This design was run with a modified .lib file in place of the original IHP SG13G2 PDK's. Gate delays, capacitances and power were changed (see the excerpt below), so these are not the results of the original IHP SG13G2. The PDK's .lef, .gds and wire RC files are unchanged.

==> src/rtl/cache_arbiter.sv <==
// Purpose: grants the single pmem port to one of the I-cache or D-cache line requests, round-robin on ties.
// Latency: grant strobes and latched address/data appear one cycle after a request is seen in IDLE; resp is routed combinationally.
// Backpressure: requesters hold their level request until their own resp; the losing side simply waits in IDLE arbitration.
module cache_arbiter (
    input  logic         clk,
    input  logic         rst_n,
    input  logic         i_pmem_read,
    input  logic [31:0]  i_pmem_address,
    output logic         i_pmem_resp,
    output logic [255:0] i_pmem_rdata,
    input  logic         d_pmem_read,
    input  logic         d_pmem_write,
    input  logic [31:0]  d_pmem_address,
    input  logic [255:0] d_pmem_wdata,
    output logic         d_pmem_resp,
    output logic [255:0] d_pmem_rdata,
    output logic         pmem_read,
    output logic         pmem_write,
    output logic [31:0]  pmem_address,
    output logic [255:0] pmem_wdata,
    input  logic         pmem_resp,
    input  logic [255:0] pmem_rdata
);

    typedef enum logic [1:0] {
        IDLE   = 2'd0,
        I_BUSY = 2'd1,
        D_RD   = 2'd2,
        D_WR   = 2'd3
    } state_e;

    state_e         state_q, state_d;
    logic           last_grant_q, last_grant_d;  // 0: I granted last, 1: D granted last
    logic           pmem_read_q, pmem_write_q;
    logic [31:0]    addr_q, addr_d;
    logic [255:0]   wdata_q, wdata_d;

    logic           i_req;
    logic           d_req;
    logic           pick_d;

    assign i_req  = i_pmem_read;
    assign d_req  = d_pmem_read | d_pmem_write;
    // D wins when it is alone, or on a tie when I was the last one served.
    assign pick_d = d_req & (~i_req | ~last_grant_q);

    // Arbitration in IDLE, completion tracking in the busy states.
    always_comb begin
        state_d      = state_q;
        last_grant_d = last_grant_q;
        addr_d       = addr_q;
        wdata_d      = wdata_q;
        case (state_q)
            IDLE: begin
                if (pick_d) begin
                    // A simultaneous read+write from D is illegal; the write takes precedence.
                    state_d      = d_pmem_write ? D_WR : D_RD;
                    last_grant_d = 1'b1;
                    addr_d       = d_pmem_address;
                    if (d_pmem_write) begin
                        wdata_d = d_pmem_wdata;
                    end
                end else if (i_req) begin
                    state_d      = I_BUSY;
                    last_grant_d = 1'b0;
                    addr_d       = i_pmem_address;
                end
            end
            default: begin
                // Requester inputs are ignored until memory completes.
                if (pmem_resp) begin
                    state_d = IDLE;
                end
            end
        endcase
    end

    // State, grant history, and registered memory-side strobes/payload.
    always_ff @(posedge clk) begin
        if (!rst_n) begin
            state_q      <= IDLE;
            last_grant_q <= 1'b1;
            pmem_read_q  <= 1'b0;
            pmem_write_q <= 1'b0;
            addr_q       <= 32'd0;
            wdata_q      <= 256'd0;
        end else begin
            state_q      <= state_d;
            last_grant_q <= last_grant_d;
            pmem_read_q  <= (state_d == I_BUSY) || (state_d == D_RD);
            pmem_write_q <= (state_d == D_WR);
            addr_q       <= addr_d;
            wdata_q      <= wdata_d;
        end
    end

    assign pmem_read    = pmem_read_q;
    assign pmem_write   = pmem_write_q;
    assign pmem_address = addr_q;
    assign pmem_wdata   = wdata_q;

    // A resp landing in a reset cycle belongs to a transfer being abandoned, so it is suppressed.
    assign i_pmem_resp  = rst_n & pmem_resp & (state_q == I_BUSY);
    assign d_pmem_resp  = rst_n & pmem_resp & ((state_q == D_RD) || (state_q == D_WR));
    assign i_pmem_rdata = pmem_rdata;
    assign d_pmem_rdata = pmem_rdata;

endmodule

==> config.mk <==
export PLATFORM = ihp-sg13g2
export DESIGN_NAME = cache_arbiter
export DESIGN_NICKNAME = d
export VERILOG_FILES = /design/src/rtl/cache_arbiter.sv
export SDC_FILE = /design/constraint.sdc
export NUM_CORES = 1
export LEC_CHECK = 0
export ABC_AREA = 0
export BUFFER_PORTS_ARGS = -buffer_cell sg13g2_buf_2
export CAP_MARGIN = 25
export CORE_AREA = 20 20 450 453
export CTS_CLUSTER_DIAMETER = 80
export DETAILED_ROUTE_END_ITERATION = 12
export DIE_AREA = 0 0 470 473
export HOLD_SLACK_MARGIN = 0.08
export LIB_FILES = /design/modified/sg13g2_stdcell_typ_1p20V_25C.lib
export PLACE_DENSITY_LB_ADDON = 0.08
export SLEW_MARGIN = 20
export SYNTH_ARGS = -nofsm -noshare
export SYNTH_HDL_FRONTEND = slang
export SYNTH_SLANG_ARGS = --single-unit
==> constraint.sdc <==
create_clock -name clk -period 1.9 [get_ports clk]
set_input_delay 0 -clock clk [delete_from_list [all_inputs] [get_ports clk]]
set_output_delay 0 -clock clk [all_outputs]
set_load 0.01 [all_outputs]
==> ihp-sg13g2_excerpts/config.mk <==
# From ihp-sg13g2/config.mk (excerpt)
# A value set with ?= is a default, which the design's own settings replace.
export DONT_USE_CELLS += \
sg13g2_lgcp_1 \
sg13g2_sighold \
sg13g2_slgcp_1 \
sg13g2_dfrbp_2
export MIN_ROUTING_LAYER    ?= Metal2
export MAX_ROUTING_LAYER    ?= Metal5
==> ihp-sg13g2_excerpts/tech.lef <==
# From ihp-sg13g2/lef/sg13g2_tech.lef (excerpt)
LAYER Metal2
  TYPE ROUTING ;
  DIRECTION VERTICAL ;
  PITCH 0.48 ;
  WIDTH 0.20 ;
END Metal2
LAYER Metal3
  TYPE ROUTING ;
  DIRECTION HORIZONTAL ;
  PITCH 0.42 ;
  WIDTH 0.20 ;
END Metal3
LAYER Metal4
  TYPE ROUTING ;
  DIRECTION VERTICAL ;
  PITCH 0.48 ;
  WIDTH 0.20 ;
END Metal4
LAYER Metal5
  TYPE ROUTING ;
  DIRECTION HORIZONTAL ;
  PITCH 0.42 ;
  WIDTH 0.20 ;
END Metal5
# From ihp-sg13g2/lef/sg13g2_stdcell.lef (excerpt)
SITE CoreSite
  CLASS CORE ;
  SIZE 0.48 BY 3.78 ;
END CoreSite
==> ihp-sg13g2_excerpts/setRC.tcl <==
# From ihp-sg13g2/setRC.tcl (excerpt)
# Resistance in kohm and capacitance in pF, per um of wire. Final timing uses extracted values instead.
set_layer_rc -layer Metal2 -resistance 2.53519E-03 -capacitance 1.69121E-04
set_layer_rc -layer Metal3 -resistance 1.54329E-03 -capacitance 1.82832E-04
set_layer_rc -layer Metal4 -resistance 6.31424E-04 -capacitance 1.66454E-04
set_layer_rc -layer Metal5 -resistance 6.84051E-04 -capacitance 8.57431E-05
set_wire_rc -signal -resistance 2.07259E-03 -capacitance 1.73072E-04
set_wire_rc -clock -resistance 2.48603E-03 -capacitance 1.44812E-04
==> ihp-sg13g2_excerpts/modified/cells.lib <==
/* modified .lib (not the original values) */
/* An excerpt, not the whole library; the values are the modified ones that the flow read. Cells:
   for some kinds of gate, the type with the most total area after synthesis of run 1. It also
   covers part of the worst setup path after layout of run 1. Delay tables are given for some arcs
   of that path, cut to the rows and columns near its slews and loads. The other tables are samples,
   cut to their first index points. Everything else is left out. */
/* /design/modified/sg13g2_stdcell_typ_1p20V_25C.lib (modified) */
library (sg13g2_stdcell_typ_1p20V_25C) {
  delay_model : table_lookup;
  capacitive_load_unit (1,pf);
  leakage_power_unit : "1pW";
  time_unit : "1ns";
  voltage_unit : "1V";
  nom_voltage : 1.2;
  power_lut_template (POWER_7x7ds1) {
    variable_1 : input_transition_time;
    variable_2 : total_output_net_capacitance;
  }
  lu_table_template (TIMING_DELAY_7x7ds1) {
    variable_1 : input_net_transition;
    variable_2 : total_output_net_capacitance;
  }
  power_lut_template (passive_POWER_7x1ds1) {
    variable_1 : input_transition_time;
  }
  cell (sg13g2_a21oi_1) {
    area : 9.072;
    cell_leakage_power : 104.174;
    pin (Y) {
      direction : "output";
      function : "!((A1*A2)+B1)";
      max_capacitance : 0.3;
      timing () {
        related_pin : "A2";
        timing_sense : negative_unate;
        timing_type : combinational;
        cell_rise (TIMING_DELAY_7x7ds1) {
          index_1 ("0.0186, 0.0966, 0.174");
          index_2 ("0.001, 0.0234, 0.039");
          values ( \
            "0.0681324, 0.231199, 0.34323", \
            "0.103074, 0.27235, 0.384555", \
            "0.124169, 0.30687, 0.420155" \
          );
        }
      }
    }
    pin (A1) {
      direction : "input";
      capacitance : 0.00253169;
      rise_capacitance : 0.00250817;
      fall_capacitance : 0.00255521;
    }
    pin (A2) {
      direction : "input";
      capacitance : 0.00256157;
      rise_capacitance : 0.00260049;
      fall_capacitance : 0.00252265;
    }
    pin (B1) {
      direction : "input";
      capacitance : 0.00241776;
      rise_capacitance : 0.00247699;
      fall_capacitance : 0.00235854;
    }
  }
  cell (sg13g2_and2_1) {
    area : 9.072;
    cell_leakage_power : 137.61;
    pin (X) {
      direction : "output";
      function : "(A*B)";
      max_capacitance : 0.3;
      timing () {
        related_pin : "B";
        timing_sense : positive_unate;
        timing_type : combinational;
        cell_fall (TIMING_DELAY_7x7ds1) {
          index_1 ("0.0186, 0.0966, 0.174");
          index_2 ("0.001, 0.0234");
          values ( \
            "0.0835649, 0.160432", \
            "0.132418, 0.210823", \
            "0.164372, 0.244611" \
          );
        }
      }
    }
    pin (A) {
      direction : "input";
      capacitance : 0.00223745;
      rise_capacitance : 0.00223905;
      fall_capacitance : 0.00223585;
    }
    pin (B) {
      direction : "input";
      capacitance : 0.00223179;
      rise_capacitance : 0.00227876;
      fall_capacitance : 0.00218481;
    }
  }
  cell (sg13g2_buf_1) {
    area : 7.2576;
    cell_leakage_power : 120.246;
    pin (X) {
      direction : "output";
      function : "A";
      max_capacitance : 0.3;
      internal_power () {
        related_pin : "A";
        rise_power (POWER_7x7ds1) {
          index_1 ("0.0186, 0.0966");
          index_2 ("0.001, 0.0234, 0.039");
          values ( \
            "0.00302864, 0.00324594, 0.00324036", \
            "0.00288482, 0.00306293, 0.00310363" \
          );
        }
      }
    }
    pin (A) {
      direction : "input";
      capacitance : 0.00217285;
      rise_capacitance : 0.00220102;
      fall_capacitance : 0.00214469;
    }
  }
  cell (sg13g2_buf_2) {
    area : 9.072;
    pin (X) {
      direction : "output";
      function : "A";
      max_capacitance : 0.6;
      timing () {
        related_pin : "A";
        timing_sense : positive_unate;
        timing_type : combinational;
        cell_fall (TIMING_DELAY_7x7ds1) {
          index_1 ("0.0966, 0.174");
          index_2 ("0.001, 0.0468, 0.078");
          values ( \
            "0.14794, 0.243426, 0.296965", \
            "0.184197, 0.282579, 0.33635" \
          );
        }
      }
    }
    pin (A) {
      direction : "input";
      capacitance : 0.00251449;
      rise_capacitance : 0.00255648;
      fall_capacitance : 0.0024725;
    }
  }
  cell (sg13g2_dfrbpq_1) {
    area : 48.9888;
    cell_leakage_power : 449.254;
    pin (Q) {
      direction : "output";
      function : "IQ";
      max_capacitance : 0.3;
      timing () {
        related_pin : "CLK";
        timing_sense : non_unate;
        timing_type : rising_edge;
        cell_rise (TIMING_DELAY_7x7ds1) {
          index_1 ("0.0186, 0.0966, 0.174");
          index_2 ("0.001, 0.0234");
          values ( \
            "0.173506, 0.245927", \
            "0.21521, 0.288269", \
            "0.243703, 0.316628" \
          );
        }
      }
    }
    pin (CLK) {
      direction : "input";
      capacitance : 0.00299125;
      rise_capacitance : 0.0032069;
      fall_capacitance : 0.00273967;
      internal_power () {
        rise_power (passive_POWER_7x1ds1) {
          index_1 ("0.0186, 0.0966");
          values ( \
            "0.00662808, 0.0063963" \
          );
        }
      }
    }
    pin (D) {
      direction : "input";
      capacitance : 0.00153319;
      rise_capacitance : 0.00152229;
      fall_capacitance : 0.0015441;
    }
    pin (RESET_B) {
      direction : "input";
      capacitance : 0.00549359;
      rise_capacitance : 0.00550432;
      fall_capacitance : 0.00548465;
    }
    ff (IQ,IQN) {
      clear : "RESET_B'";
      clocked_on : "CLK";
      next_state : "D";
    }
  }
  cell (sg13g2_inv_1) {
    area : 5.4432;
    cell_leakage_power : 57.9629;
    pin (Y) {
      direction : "output";
      function : "!(A)";
      max_capacitance : 0.3;
      timing () {
        related_pin : "A";
        timing_sense : negative_unate;
        timing_type : combinational;
        cell_rise (TIMING_DELAY_7x7ds1) {
          index_1 ("0.0186, 0.0966");
          index_2 ("0.001, 0.0234");
          values ( \
            "0.0224155, 0.0925376", \
            "0.0434184, 0.138843" \
          );
        }
      }
    }
    pin (A) {
      direction : "input";
      capacitance : 0.00278143;
      rise_capacitance : 0.00283162;
      fall_capacitance : 0.00273124;
    }
  }
  cell (sg13g2_mux2_1) {
    area : 18.144;
    cell_leakage_power : 241.412;
    pin (X) {
      direction : "output";
      function : "(!S*A0)+(S*A1)";
      max_capacitance : 0.3;
      timing () {
        related_pin : "A0";
        timing_sense : positive_unate;
        timing_type : combinational;
        cell_rise (TIMING_DELAY_7x7ds1) {
          index_1 ("0.0186, 0.0966");
          index_2 ("0.001, 0.0234");
          values ( \
            "0.0730967, 0.138437", \
            "0.105955, 0.171603" \
          );
        }
      }
      internal_power () {
        related_pin : "S";
        rise_power (POWER_7x7ds1) {
          index_1 ("0.0186, 0.0966, 0.174");
          index_2 ("0.001, 0.0234");
          values ( \
            "0.00481069, 0.00501241", \
            "0.00476228, 0.00495377", \
            "0.00474574, 0.00489971" \
          );
        }
      }
    }
    pin (A0) {
      direction : "input";
      capacitance : 0.00261372;
      rise_capacitance : 0.00265363;
      fall_capacitance : 0.0025738;
    }
    pin (A1) {
      direction : "input";
      capacitance : 0.00271153;
      rise_capacitance : 0.00275129;
      fall_capacitance : 0.00267178;
    }
    pin (S) {
      direction : "input";
      capacitance : 0.00474729;
      rise_capacitance : 0.00479079;
      fall_capacitance : 0.00470379;
    }
  }
  cell (sg13g2_nand2_1) {
    area : 7.2576;
    cell_leakage_power : 90.1826;
    pin (Y) {
      direction : "output";
      function : "!(A*B)";
      max_capacitance : 0.3;
      timing () {
        related_pin : "A";
        timing_sense : negative_unate;
        timing_type : combinational;
        cell_rise (TIMING_DELAY_7x7ds1) {
          index_1 ("0.0186, 0.0966, 0.174");
          index_2 ("0.001, 0.0234, 0.039");
          values ( \
            "0.0218093, 0.0833859, 0.124892", \
            "0.0419574, 0.124332, 0.167319", \
            "0.0520121, 0.156776, 0.204897" \
          );
        }
      }
    }
    pin (A) {
      direction : "input";
      capacitance : 0.00285707;
      rise_capacitance : 0.00289836;
      fall_capacitance : 0.00281578;
    }
    pin (B) {
      direction : "input";
      capacitance : 0.00294834;
      rise_capacitance : 0.00306507;
      fall_capacitance : 0.0028316;
    }
  }
  cell (sg13g2_nor2_1) {
    area : 7.2576;
    cell_leakage_power : 59.7049;
    pin (Y) {
      direction : "output";
      function : "!(A+B)";
      max_capacitance : 0.3;
      timing () {
        related_pin : "B";
        timing_sense : negative_unate;
        timing_type : combinational;
        cell_rise (TIMING_DELAY_7x7ds1) {
          index_1 ("0.0186, 0.0966");
          index_2 ("0.001, 0.0234");
          values ( \
            "0.0457224, 0.21657", \
            "0.0752306, 0.262113" \
          );
        }
      }
    }
    pin (A) {
      direction : "input";
      capacitance : 0.00240214;
      rise_capacitance : 0.00237962;
      fall_capacitance : 0.00242465;
    }
    pin (B) {
      direction : "input";
      capacitance : 0.00230606;
      rise_capacitance : 0.00236429;
      fall_capacitance : 0.00224782;
    }
  }
  cell (sg13g2_o21ai_1) {
    area : 9.072;
    cell_leakage_power : 74.7176;
    pin (Y) {
      direction : "output";
      function : "!((A1+A2)*B1)";
      max_capacitance : 0.3;
      timing () {
        related_pin : "A2";
        timing_sense : negative_unate;
        timing_type : combinational;
        cell_fall (TIMING_DELAY_7x7ds1) {
          index_1 ("0.0186, 0.0966");
          index_2 ("0.001, 0.0234");
          values ( \
            "0.0534785, 0.181795", \
            "0.0850892, 0.229488" \
          );
        }
      }
    }
    pin (A1) {
      direction : "input";
      capacitance : 0.0028321;
      rise_capacitance : 0.00290991;
      fall_capacitance : 0.00275429;
    }
    pin (A2) {
      direction : "input";
      capacitance : 0.0028061;
      rise_capacitance : 0.00296313;
      fall_capacitance : 0.00264907;
    }
    pin (B1) {
      direction : "input";
      capacitance : 0.00269609;
      rise_capacitance : 0.00277168;
      fall_capacitance : 0.0026205;
    }
  }
  cell (sg13g2_or2_1) {
    area : 9.072;
    cell_leakage_power : 60.8944;
    pin (X) {
      direction : "output";
      function : "(A+B)";
      max_capacitance : 0.3;
      timing () {
        related_pin : "A";
        timing_sense : positive_unate;
        timing_type : combinational;
        cell_rise (TIMING_DELAY_7x7ds1) {
          index_1 ("0.0186, 0.0966");
          index_2 ("0.001, 0.0234, 0.039");
          values ( \
            "0.052421, 0.113777, 0.15417", \
            "0.0869833, 0.148826, 0.189268" \
          );
        }
      }
    }
    pin (A) {
      direction : "input";
      capacitance : 0.00291312;
      rise_capacitance : 0.00290197;
      fall_capacitance : 0.00292426;
    }
    pin (B) {
      direction : "input";
      capacitance : 0.0027106;
      rise_capacitance : 0.00277177;
      fall_capacitance : 0.00264942;
    }
  }
  cell (sg13g2_tiehi) {
    area : 7.2576;
    cell_leakage_power : 45.2916;
    pin (L_HI) {
      direction : "output";
      function : "1";
    }
  }
  cell (sg13g2_xor2_1) {
    area : 14.5152;
    cell_leakage_power : 110.89;
    pin (X) {
      direction : "output";
      function : "(A^B)";
      max_capacitance : 0.3;
      timing () {
        related_pin : "A";
        timing_sense : non_unate;
        timing_type : combinational;
        cell_rise (TIMING_DELAY_7x7ds1) {
          index_1 ("0.0186, 0.0966, 0.174");
          index_2 ("0.001, 0.0234");
          values ( \
            "0.0581389, 0.18876", \
            "0.0864662, 0.221529", \
            "0.103801, 0.249114" \
          );
        }
      }
    }
    pin (A) {
      direction : "input";
      capacitance : 0.00557291;
      rise_capacitance : 0.00563924;
      fall_capacitance : 0.00550657;
    }
    pin (B) {
      direction : "input";
      capacitance : 0.00498154;
      rise_capacitance : 0.00506027;
      fall_capacitance : 0.00490282;
    }
  }
}
Results with the modified .lib:
Yosys cells after proc, flatten, opt, wreduce, memory -nomap -nowiden
Index checks and enable logic that the tools add are counted.
{ "totals": {"reg_bits": 293, "in_bits": 582, "output_inout_bits": 804, "wordCells": 35} }
{ "op_classes": {"n_eq_ne": 6, "n_mux": 9, "bitwise": 8, "reduce_logical": 6} }
{ "op_table": {"columns": ["cell", "count"], "rows": [
  ["$mux 32", 2],
  ["$eq 2x2->1 const B", 4],
  ["$mux 2", 4],
  ["$and 1x1->1", 4],
  ["$eq 2x1->1 const B", 2],
  ["$mux 1", 3],
  ["$reduce_and 3->1", 1],
  ["$logic_not 2->1", 1],
  ["$logic_or 1x1->1", 2],
  ["$not 1->1", 2],
  ["$or 1x1->1", 2],
  ["$reduce_and 2->1", 1],
  ["$reduce_bool 2->1", 1]
]} }

Depth between registers and ports, before layout
Gate-level depths: netlist of run 1.
{ "depth": {"depth_word": 7, "ltp_mapped": 8, "mapped_depth_nobuf": 4} }

Least setup slack after synthesis of run 1
OpenSTA, ideal clock, no wires.
{ "synth_path": {"path_kind": "reg2reg", "startpoint": "register state_q[0]", "endpoint": "register wdata_q[156] (netlist: pmem_wdata[156])", "setup_time_ns": 0.134, "arrival_time_ns": 1.259, "required_time_ns": 1.766, "slack_ns": 0.507, "path_stages_with_launch": 9, "n_path_buf": 4, "period_less_slack_ns": 1.393, "path_cell_list": "dfrbpq_1 -> nor2_2 -> buf_8 -> nand3_1 -> buf_8 -> buf_16 -> buf_16 -> mux2_1 -> and2_1"} }
{ "synth_via": {"elab_chain_len": 2} }
{ "synth_rtl": {"columns": ["item", "line_no", "source"], "rows": [
  ["from (decl)", "32", "state_e state_q, state_d;"],
  ["from (signal assigned)", "88", "state_q <= state_d;"],
  ["$logic_not 2->1", "53", "case (state_q)"],
  ["$reduce_and 3->1 (no source line)", null, null],
  ["to (signal assigned)", "93", "wdata_q <= wdata_d;"],
  ["to (decl)", "36", "logic [255:0] wdata_q, wdata_d;"]
]} }
Every way passes these cells.
A chain may end at the register's enable or synchronous reset.

Worst setup path after layout of run 1
{ "layout_path": {"startpoint": "input i_pmem_read", "endpoint": "register addr_q[5] (netlist: pmem_address[5])"} }
{ "layout_via": {"elab_chain_len": 5, "elab_cells_between_ends": 6, "cone_classes": "mux (1); bitwise (3); reduce/logical (2)"} }
{ "layout_rtl": {"columns": ["item", "line_no", "source"], "rows": [
  ["from (decl)", "7", "input logic i_pmem_read,"],
  ["$not 1->1", "45", "assign pick_d = d_req & (~i_req | ~last_grant_q);"],
  ["$or 1x1->1", "45", null],
  ["$and 1x1->1", "45", null],
  ["$reduce_bool 2->1 (no source line)", null, null],
  ["$reduce_and 2->1 (no source line)", null, null],
  ["to (signal assigned)", "92", "addr_q <= addr_d;"],
  ["to (decl)", "35", "logic [31:0] addr_q, addr_d;"]
]} }
Several ways; a longest one is shown, not always the timed one.

Cells and area after synthesis of run 1, for the excerpt's cell types
{ "synth_cell_usage": {"columns": ["cell_type", "count", "area_um2"], "rows": [
  ["dfrbpq_1", 293, 14353.7],
  ["mux2_1", 256, 4644.9],
  ["buf_1", 550, 3991.7],
  ["and2_1", 258, 2340.6],
  ["a21oi_1", 68, 616.9],
  ["o21ai_1", 35, 317.5],
  ["nand2_1", 34, 246.8],
  ["buf_2", 7, 63.5],
  ["nor2_1", 5, 36.3],
  ["inv_1", 4, 21.8],
  ["xor2_1", 1, 14.5],
  ["or2_1", 1, 9.1],
  ["tiehi", 1, 7.3],
  ["other types (12)", 46, 1369.8],
  ["all cells", 1559, 28034.2]
]} }

Slew, load and delay along the final worst setup path of run 1
Extracted parasitics: loads include the wires, and delays are computed at the effective capacitance, not at the whole load.
{ "layout_path_start": {"path_kind": "in2reg", "port_arrival_ns": 0.0000} }
{ "layout_path_arcs": {"columns": ["cell_type", "pins", "edge_in_out", "input_wire_delay_ns", "input_slew_ns", "load_cap_pF", "cell_delay_ns", "out_arrival_ns"], "rows": [
  ["dlygate4sd3_1", "A->X", "fall->fall", 0.0001, 0.0002, 0.0120, 0.5885, 0.5886],
  ["buf_2", "A->X", "fall->fall", 0.0003, 0.0973, 0.0205, 0.1888, 0.7778],
  ["and2_1", "B->X", "fall->fall", 0.0002, 0.0682, 0.0068, 0.1346, 0.9126],
  ["nor2_1", "B->Y", "fall->rise", 0.0000, 0.0435, 0.0148, 0.1637, 1.0764],
  ["buf_8", "A->X", "rise->rise", 0.0003, 0.1784, 0.0533, 0.2133, 1.2899],
  ["o21ai_1", "A2->Y", "rise->fall", 0.0006, 0.0677, 0.0028, 0.0844, 1.3749],
  ["dlygate4sd3_1", "A->X", "fall->fall", 0.0000, 0.0552, 0.0031, 0.5877, 1.9626],
  ["a21oi_1", "A2->Y", "fall->rise", 0.0000, 0.0567, 0.0024, 0.0956, 2.0582]
]} }
{ "layout_path_end": {"arrival_time_ns": 2.0582, "required_time_ns": 2.2342, "slack_ns": 0.1760} }

Results with the modified .lib:
==> results of run 1 <==
[per-stage QoR]
step | instance area, um^2 | power [mW]
2_1_floorplan | 30200 | 6.71
3_3_place_gp | 32000 | 7.23
3_5_place_dp | 32000 | 7.20
4_1_cts | 41900 | 12.7
5_1_grt | 44600 | 13.5
6_report | 44600 | 12.7
[power by group through the flow]
stage          combinational [mW]  sequential, mW  clock (mW)
3_5_place_dp                 1.62            5.58           0
6_report                     2.28            5.51        4.96
2_1_floorplan                1.11            5.60           0
3_3_place_gp                 1.64            5.59           0
4_1_cts                      2.07            5.52        5.15
5_1_grt                      2.54            5.55        5.45
[registers in the layout (all words and copies together), names as in the netlist]
register      cells
pmem_read         1
pmem_address     32
pmem_wdata      256
state_q           2
last_grant_q      1
pmem_write        1
[routing by layer]
| metal | up-vias | global-route usage |
|---|---|---|
| Metal1 | 6755 | - |
| Metal2 | 6220 | 0.138 |
| Metal3 | 201 | 0.0927 |
| Metal4 | 10 | 0.00653 |
| Metal5 | - | 0.000333 |
[cell usage after synthesis, drive strengths merged]
cell type  number
buf           590
dfrbpq        293
and2          258
mux2          256
a21oi          68
o21ai          35
nand2          34
nor2            6
inv             4
nor3            3
a22oi           2
nand2b          2
a21o            1
and4            1
nand3           1
nand3b          1
nor2b           1
or2             1
tiehi           1
xor2            1
[cells by family after synthesis]
family,synth area share
buffers and inverters,0.189
XOR/XNOR,0.000518
flip-flops,0.512
other,0.000259
multiplexers,0.166
AND/OR/NAND/NOR,0.0975
AO/OA/AOI/OAI,0.0346
[final timing paths]
check / start / end / depth (start not counted)
setup / recovery: i_pmem_read / pmem_address[5] / 8
hold / removal: d_pmem_address[29] / pmem_address[29] / 4
setup reg to reg: last_grant_q / pmem_address[5] / 6
hold reg to reg: pmem_address[3] / pmem_address[3] / 2
[area by class of cell]
cell class	count	area, um^2
tie cells	293	2130
fillers	12600	139000
multi-input cells	671	8360
clock inverters	18	129
repair buffers	1349	16800
inverters	4	21.8
flip-flops and latches	293	14400
clock buffers	68	2870
[what timing repair did]
item	CTS	global route
gates resized for setup	0	2
endpoints found under the hold margin	805	291
endpoints found under the setup margin	0	127
setup buffers	0	3
hold buffers	423	161
[cells in the final DEF (no fill, tap or decap), types with 34 or more instances in the layout]
master	n
mux2_1	256
buf_8	40
and2_1	258
tiehi	293
o21ai_1	35
a21oi_1	68
buf_16	58
dlygate4sd3_1	584
nand2_1	34
dfrbpq_1	293
buf_1	88
buf_2	647
[worst max-delay path, stage by stage]
cell and delay, ns:
dlygate4sd3_1 0.59, buf_2 0.19, and2_1 0.13, nor2_1 0.16
buf_8 0.21, o21ai_1 0.08, dlygate4sd3_1 0.59, a21oi_1 0.10
==> results.json, run 1 <==
{
  "critPathMaxFanout": 8,
  "fin_setup_tns_ns": 0,
  "wl_metal3_um": 48500,
  "die_h_um": 473,
  "routabilityCongestion": 0.581,
  "fanout_violations": 0,
  "whs_ns": 0.316,
  "synth_warnings": 1,
  "clk_latency_ns": 0.49,
  "vias_per_cell": 4.89,
  "critPathLaunchType": "primary input",
  "synth-seq-cells": 293,
  "yosys.area.top_type_share": 0.512,
  "synth_area_um2": 28000,
  "netlist.top_cell.by_area": "dfrbpq_1",
  "dpl.hpwl_um": 80400,
  "status": "finished clean",
  "setup_viol_count_final": 0,
  "period_needed_ns": 1.72,
  "max_cap_viol_count": 0,
  "utilization": 0.243,
  "clk_pin_slew_ns": 0.04,
  "fin_skew_ns": 0.0157,
  "maxSlewHeadroom": 0.834,
  "sequentialPowerShare": 0.432,
  "synthCells": 1559,
  "comb_power_share": 0.179,
  "grt_pass1_vias": 14500,
  "p_int_mw": 8.92,
  "firstDrtPassIters": 4,
  "start_util": 0.153,
  "syn_avg_cell_area_um2": 18.0,
  "io_pins": 1386,
  "top_layer": "Metal5",
  "n_tap_cell": 0,
  "layout.cells.non_filler": 2696,
  "dr.first_iter.drc_count": 449,
  "slew_viol_final": 0,
  "hold_viol": 0,
  "wirelength_metal2_um": 59600,
  "core_area_um2": 183000,
  "final_nets": 3250,
  "num_vias": 13200,
  "dieArea_um2": 222000,
  "p_sw_mw": 3.83,
  "wl_metal4_um": 1860,
  "cts_sinks": 293,
  "wl_um": 110000,
  "grtUsageTotal": 0.0581,
  "required_ns": 2.23,
  "cts_buffers": 56,
  "areaGrowthSynthToFinish_pct": 59.1,
  "io_buffers": 617,
  "ctsLongestPathBuffers": 3,
  "switching_share": 0.300,
  "grt_pass1_wl_um": 138000,
  "cellLeakagePower_nw": 7250,
  "post-place-ws_ns": 0.00480,
  "postRouteAntennaNets": 0,
  "fin_ws_ns": 0.176,
  "worstHoldPathType": "primary input to flop",
  "cts_root_buf": "buf_16",
  "rsz0062_at_grt": "no",
  "ys_top_cells_by_area": "dfrbpq_1 (51%), mux2_1 (17%), buf_1 (14%)",
  "antenna_found_initial": 2,
  "finalCritPeriodShare": 0.907,
  "crit_type": "primary input to flop",
  "drc": 0,
  "r2r_slack_ns": 0.25,
  "grt_max_degree": 9,
  "end_kind": "flop",
  "p_per_area_nw_per_um2": 286,
  "ir_drop_v": 0.00490,
  "numPlacedInstances": 2023,
  "worstMarginPinSlew_ns": 0.416,
  "ys_types": 25,
  "drive_above_1_share": 0.281,
  "yosysSeqAreaShare": 0.512,
  "diodes": 0,
  "crit_arrival_ns": 2.06,
  "die_x_um": 470,
  "gr-total-overflow": 0,
  "rows": 113,
  "htreeDepth": 3,
  "wire_per_inst_um": 40.8,
  "fmax_mhz": 580,
  "power_frac_clock": 0.389,
  "cts_tree": "built"
}
No activity file was read; power rests on OpenSTA's default activity.
==> run 2, diff against run 1 <==
CORE_AREA = 20 20 449 452   (was 20 20 450 453)
DIE_AREA = 0 0 469 472   (was 0 0 470 473)
Results with the modified .lib:
==> run 2 against run 1 <==
  * Sequential share of layout area shrank 0.25 points
  * Global-route usage grew 1.4 points
  * Die area shrank 0.42%
  * First-iteration DRC count grew 6.2%
==> results.json, run 2 (synthesis gave the netlist of run 1 again) <==
{
  "htreeDepth": 3,
  "routabilityCongestion": 0.607,
  "final_cell_mix": "buf_2 (637), dlygate4sd3_1 (585), dfrbpq_1 (293), tiehi (293), and2_1 (258)",
  "antenna_found_initial": 18,
  "wire_per_inst_um": 48.7,
  "cts_root_buf": "buf_16",
  "worstMarginPinSlew_ns": 0.376,
  "grt_pass1_vias": 14700,
  "cts_tree": "built",
  "ir_drop_v": 0.00913,
  "wl_um": 132000,
  "rows": 113,
  "dpl.hpwl_um": 104000,
  "critPathLaunchType": "primary input",
  "min_from": "rst_n",
  "critPathMaxFanout": 8,
  "n_tap_cell": 0,
  "firstDrtPassIters": 4,
  "start_util": 0.153,
  "final_common_cell": "buf_2",
  "rr_endpoint": "pmem_wdata[93]",
  "cts_sinks": 293,
  "clk_pin_slew_ns": 0.04,
  "end_kind": "flop",
  "wl_metal3_um": 58400,
  "dieArea_um2": 221000,
  "vias_per_cell": 4.99,
  "die_x_um": 469,
  "grt_max_degree": 9,
  "period_needed_ns": 1.79,
  "status": "finished clean",
  "ctsLongestPathBuffers": 3,
  "rsz0062_at_grt": "no",
  "fin_skew_ns": 0.00959,
  "reg2reg_from": "state_q[0]",
  "postRouteAntennaNets": 0,
  "fmax_mhz": 560,
  "die_h_um": 472,
  "hold_end": "pmem_wdata[242]",
  "areaGrowthSynthToFinish_pct": 60.4,
  "wirelength_metal2_um": 68900,
  "fin_setup_tns_ns": 0,
  "cp_common_cell": "buf_8",
  "final_nets": 3245,
  "p_per_area_nw_per_um2": 300,
  "cp_top_family": "buffers and inverters",
  "crit_start": "i_pmem_read",
  "required_ns": 2.26,
  "gr-total-overflow": 0,
  "r2r_slack_ns": 0.15,
  "max_cap_viol_count": 0,
  "rr_worst_depth": 8,
  "maxSlewHeadroom": 0.850,
  "final_area_um2": 45000,
  "io_pins": 1386,
  "fillers": 12600,
  "crit_cells": 10,
  "ff_latch_area_um2": 14400,
  "multi_input_area_um2": 8360,
  "grt_pass1_wl_um": 164000,
  "crit_type": "primary input to flop",
  "setup_viol_count_final": 0,
  "grtUsageTotal": 0.0723,
  "crit_chain": "dlygate4sd3_1 -> buf_2 -> nand2_1 -> nand3_1 -> buf_8 -> buf_8 -> buf_1 -> buf_8 -> mux2_1 -> and2_1",
  "core_area_um2": 183000,
  "hold_path_depth": 3,
  "io_buffers": 617,
  "worstHoldPathType": "primary input to flop",
  "hold_viol": 0,
  "drc": 0,
  "cpPeakStageDelay_ns": 0.59,
  "wl_metal4_um": 3910,
  "cellLeakagePower_nw": 7220,
  "fanout_violations": 0,
  "crit_arrival_ns": 2.15,
  "slowest_stage": "dlygate4sd3_1",
  "placed_area_um2": 31900,
  "largest_register_ffs": 256,
  "clk_latency_ns": 0.50,
  "drive_above_1_share": 0.280,
  "finalCritPeriodShare": 0.940,
  "num_vias": 13500,
  "dr.first_iter.drc_count": 477,
  "slew_viol_final": 0,
  "cts_buffers": 60,
  "path_buf_inv": 6
}
[run 2: layout make-up]
cell class / instances / share of cell area
Tie cell: 293 / 0.0473
Multi-Input combinational cell: 671 / 0.186
Clock buffer: 76 / 0.0733
Sequential cell: 293 / 0.319
Clock inverter: 29 / 0.00505
Inverter: 4 / 0.000484
Timing Repair Buffer: 1340 / 0.368
Antenna cell: 4 / 0.000484
[run 2: per-layer routing]
layer,vias to the layer above,GRT usage,part of all wire
Metal2,6354,0.165,0.52
Metal5,-,0.00396,0.0052
Metal1,6797,-,-
Metal3,313,0.114,0.44
Metal4,55,0.0118,0.030
[run 2: per-stage QoR]
stage / power [mW] / hold slack, ns / worst slack, ns / std cells / utilization
CTS: 13.5 / -0.354 / 0.0477 / 2546 / 0.231
global placement: 7.29 / 0.0000541 / 0.136 / 2014 / 0.174
detailed placement: 7.27 / 0.0000541 / 0.0635 / 2016 / 0.174
global route: 14.3 / 0.138 / 0.00190 / 2709 / 0.246
finish: 13.5 / 0.160 / 0.115 / 2710 / 0.246
floorplan: 6.71 / 0.102 / 0.507 / 1851 / -
[run 2: power breakdown]
part           internal, mW  switching, mW
registers              5.34          0.178
clock network          3.00           2.60
logic                 0.982           1.38
[run 2: repair_timing]
| item | in CTS | in global routing |
|---|---|---|
| hold buffers | 425 | 160 |
| endpoints found under the setup margin | 0 | 9 |
| gates resized for setup | 0 | 2 |
| endpoints found under the hold margin | 805 | 288 |
| setup buffers | 0 | 0 |
[run 2: worst max-delay path by stage]
stage | end | slack [ns]
3_3_place_gp | pmem_wdata[115] | 0.14
2_1_floorplan | pmem_wdata[156] | 0.51
5_1_grt | pmem_wdata[246] | 0.002
6_report | pmem_wdata[93] | 0.11
3_5_place_dp | pmem_address[31] | 0.06
4_1_cts | pmem_address[31] | 0.05
[run 2: worst register-to-register path, stage by stage (launching register included)]
cell and delay (ns):
dfrbpq_1 0.24, nor2_2 0.12, nand3_1 0.14, buf_8 0.20, buf_8 0.17, buf_1 0.25
buf_8 0.24, mux2_1 0.14, and2_1 0.12
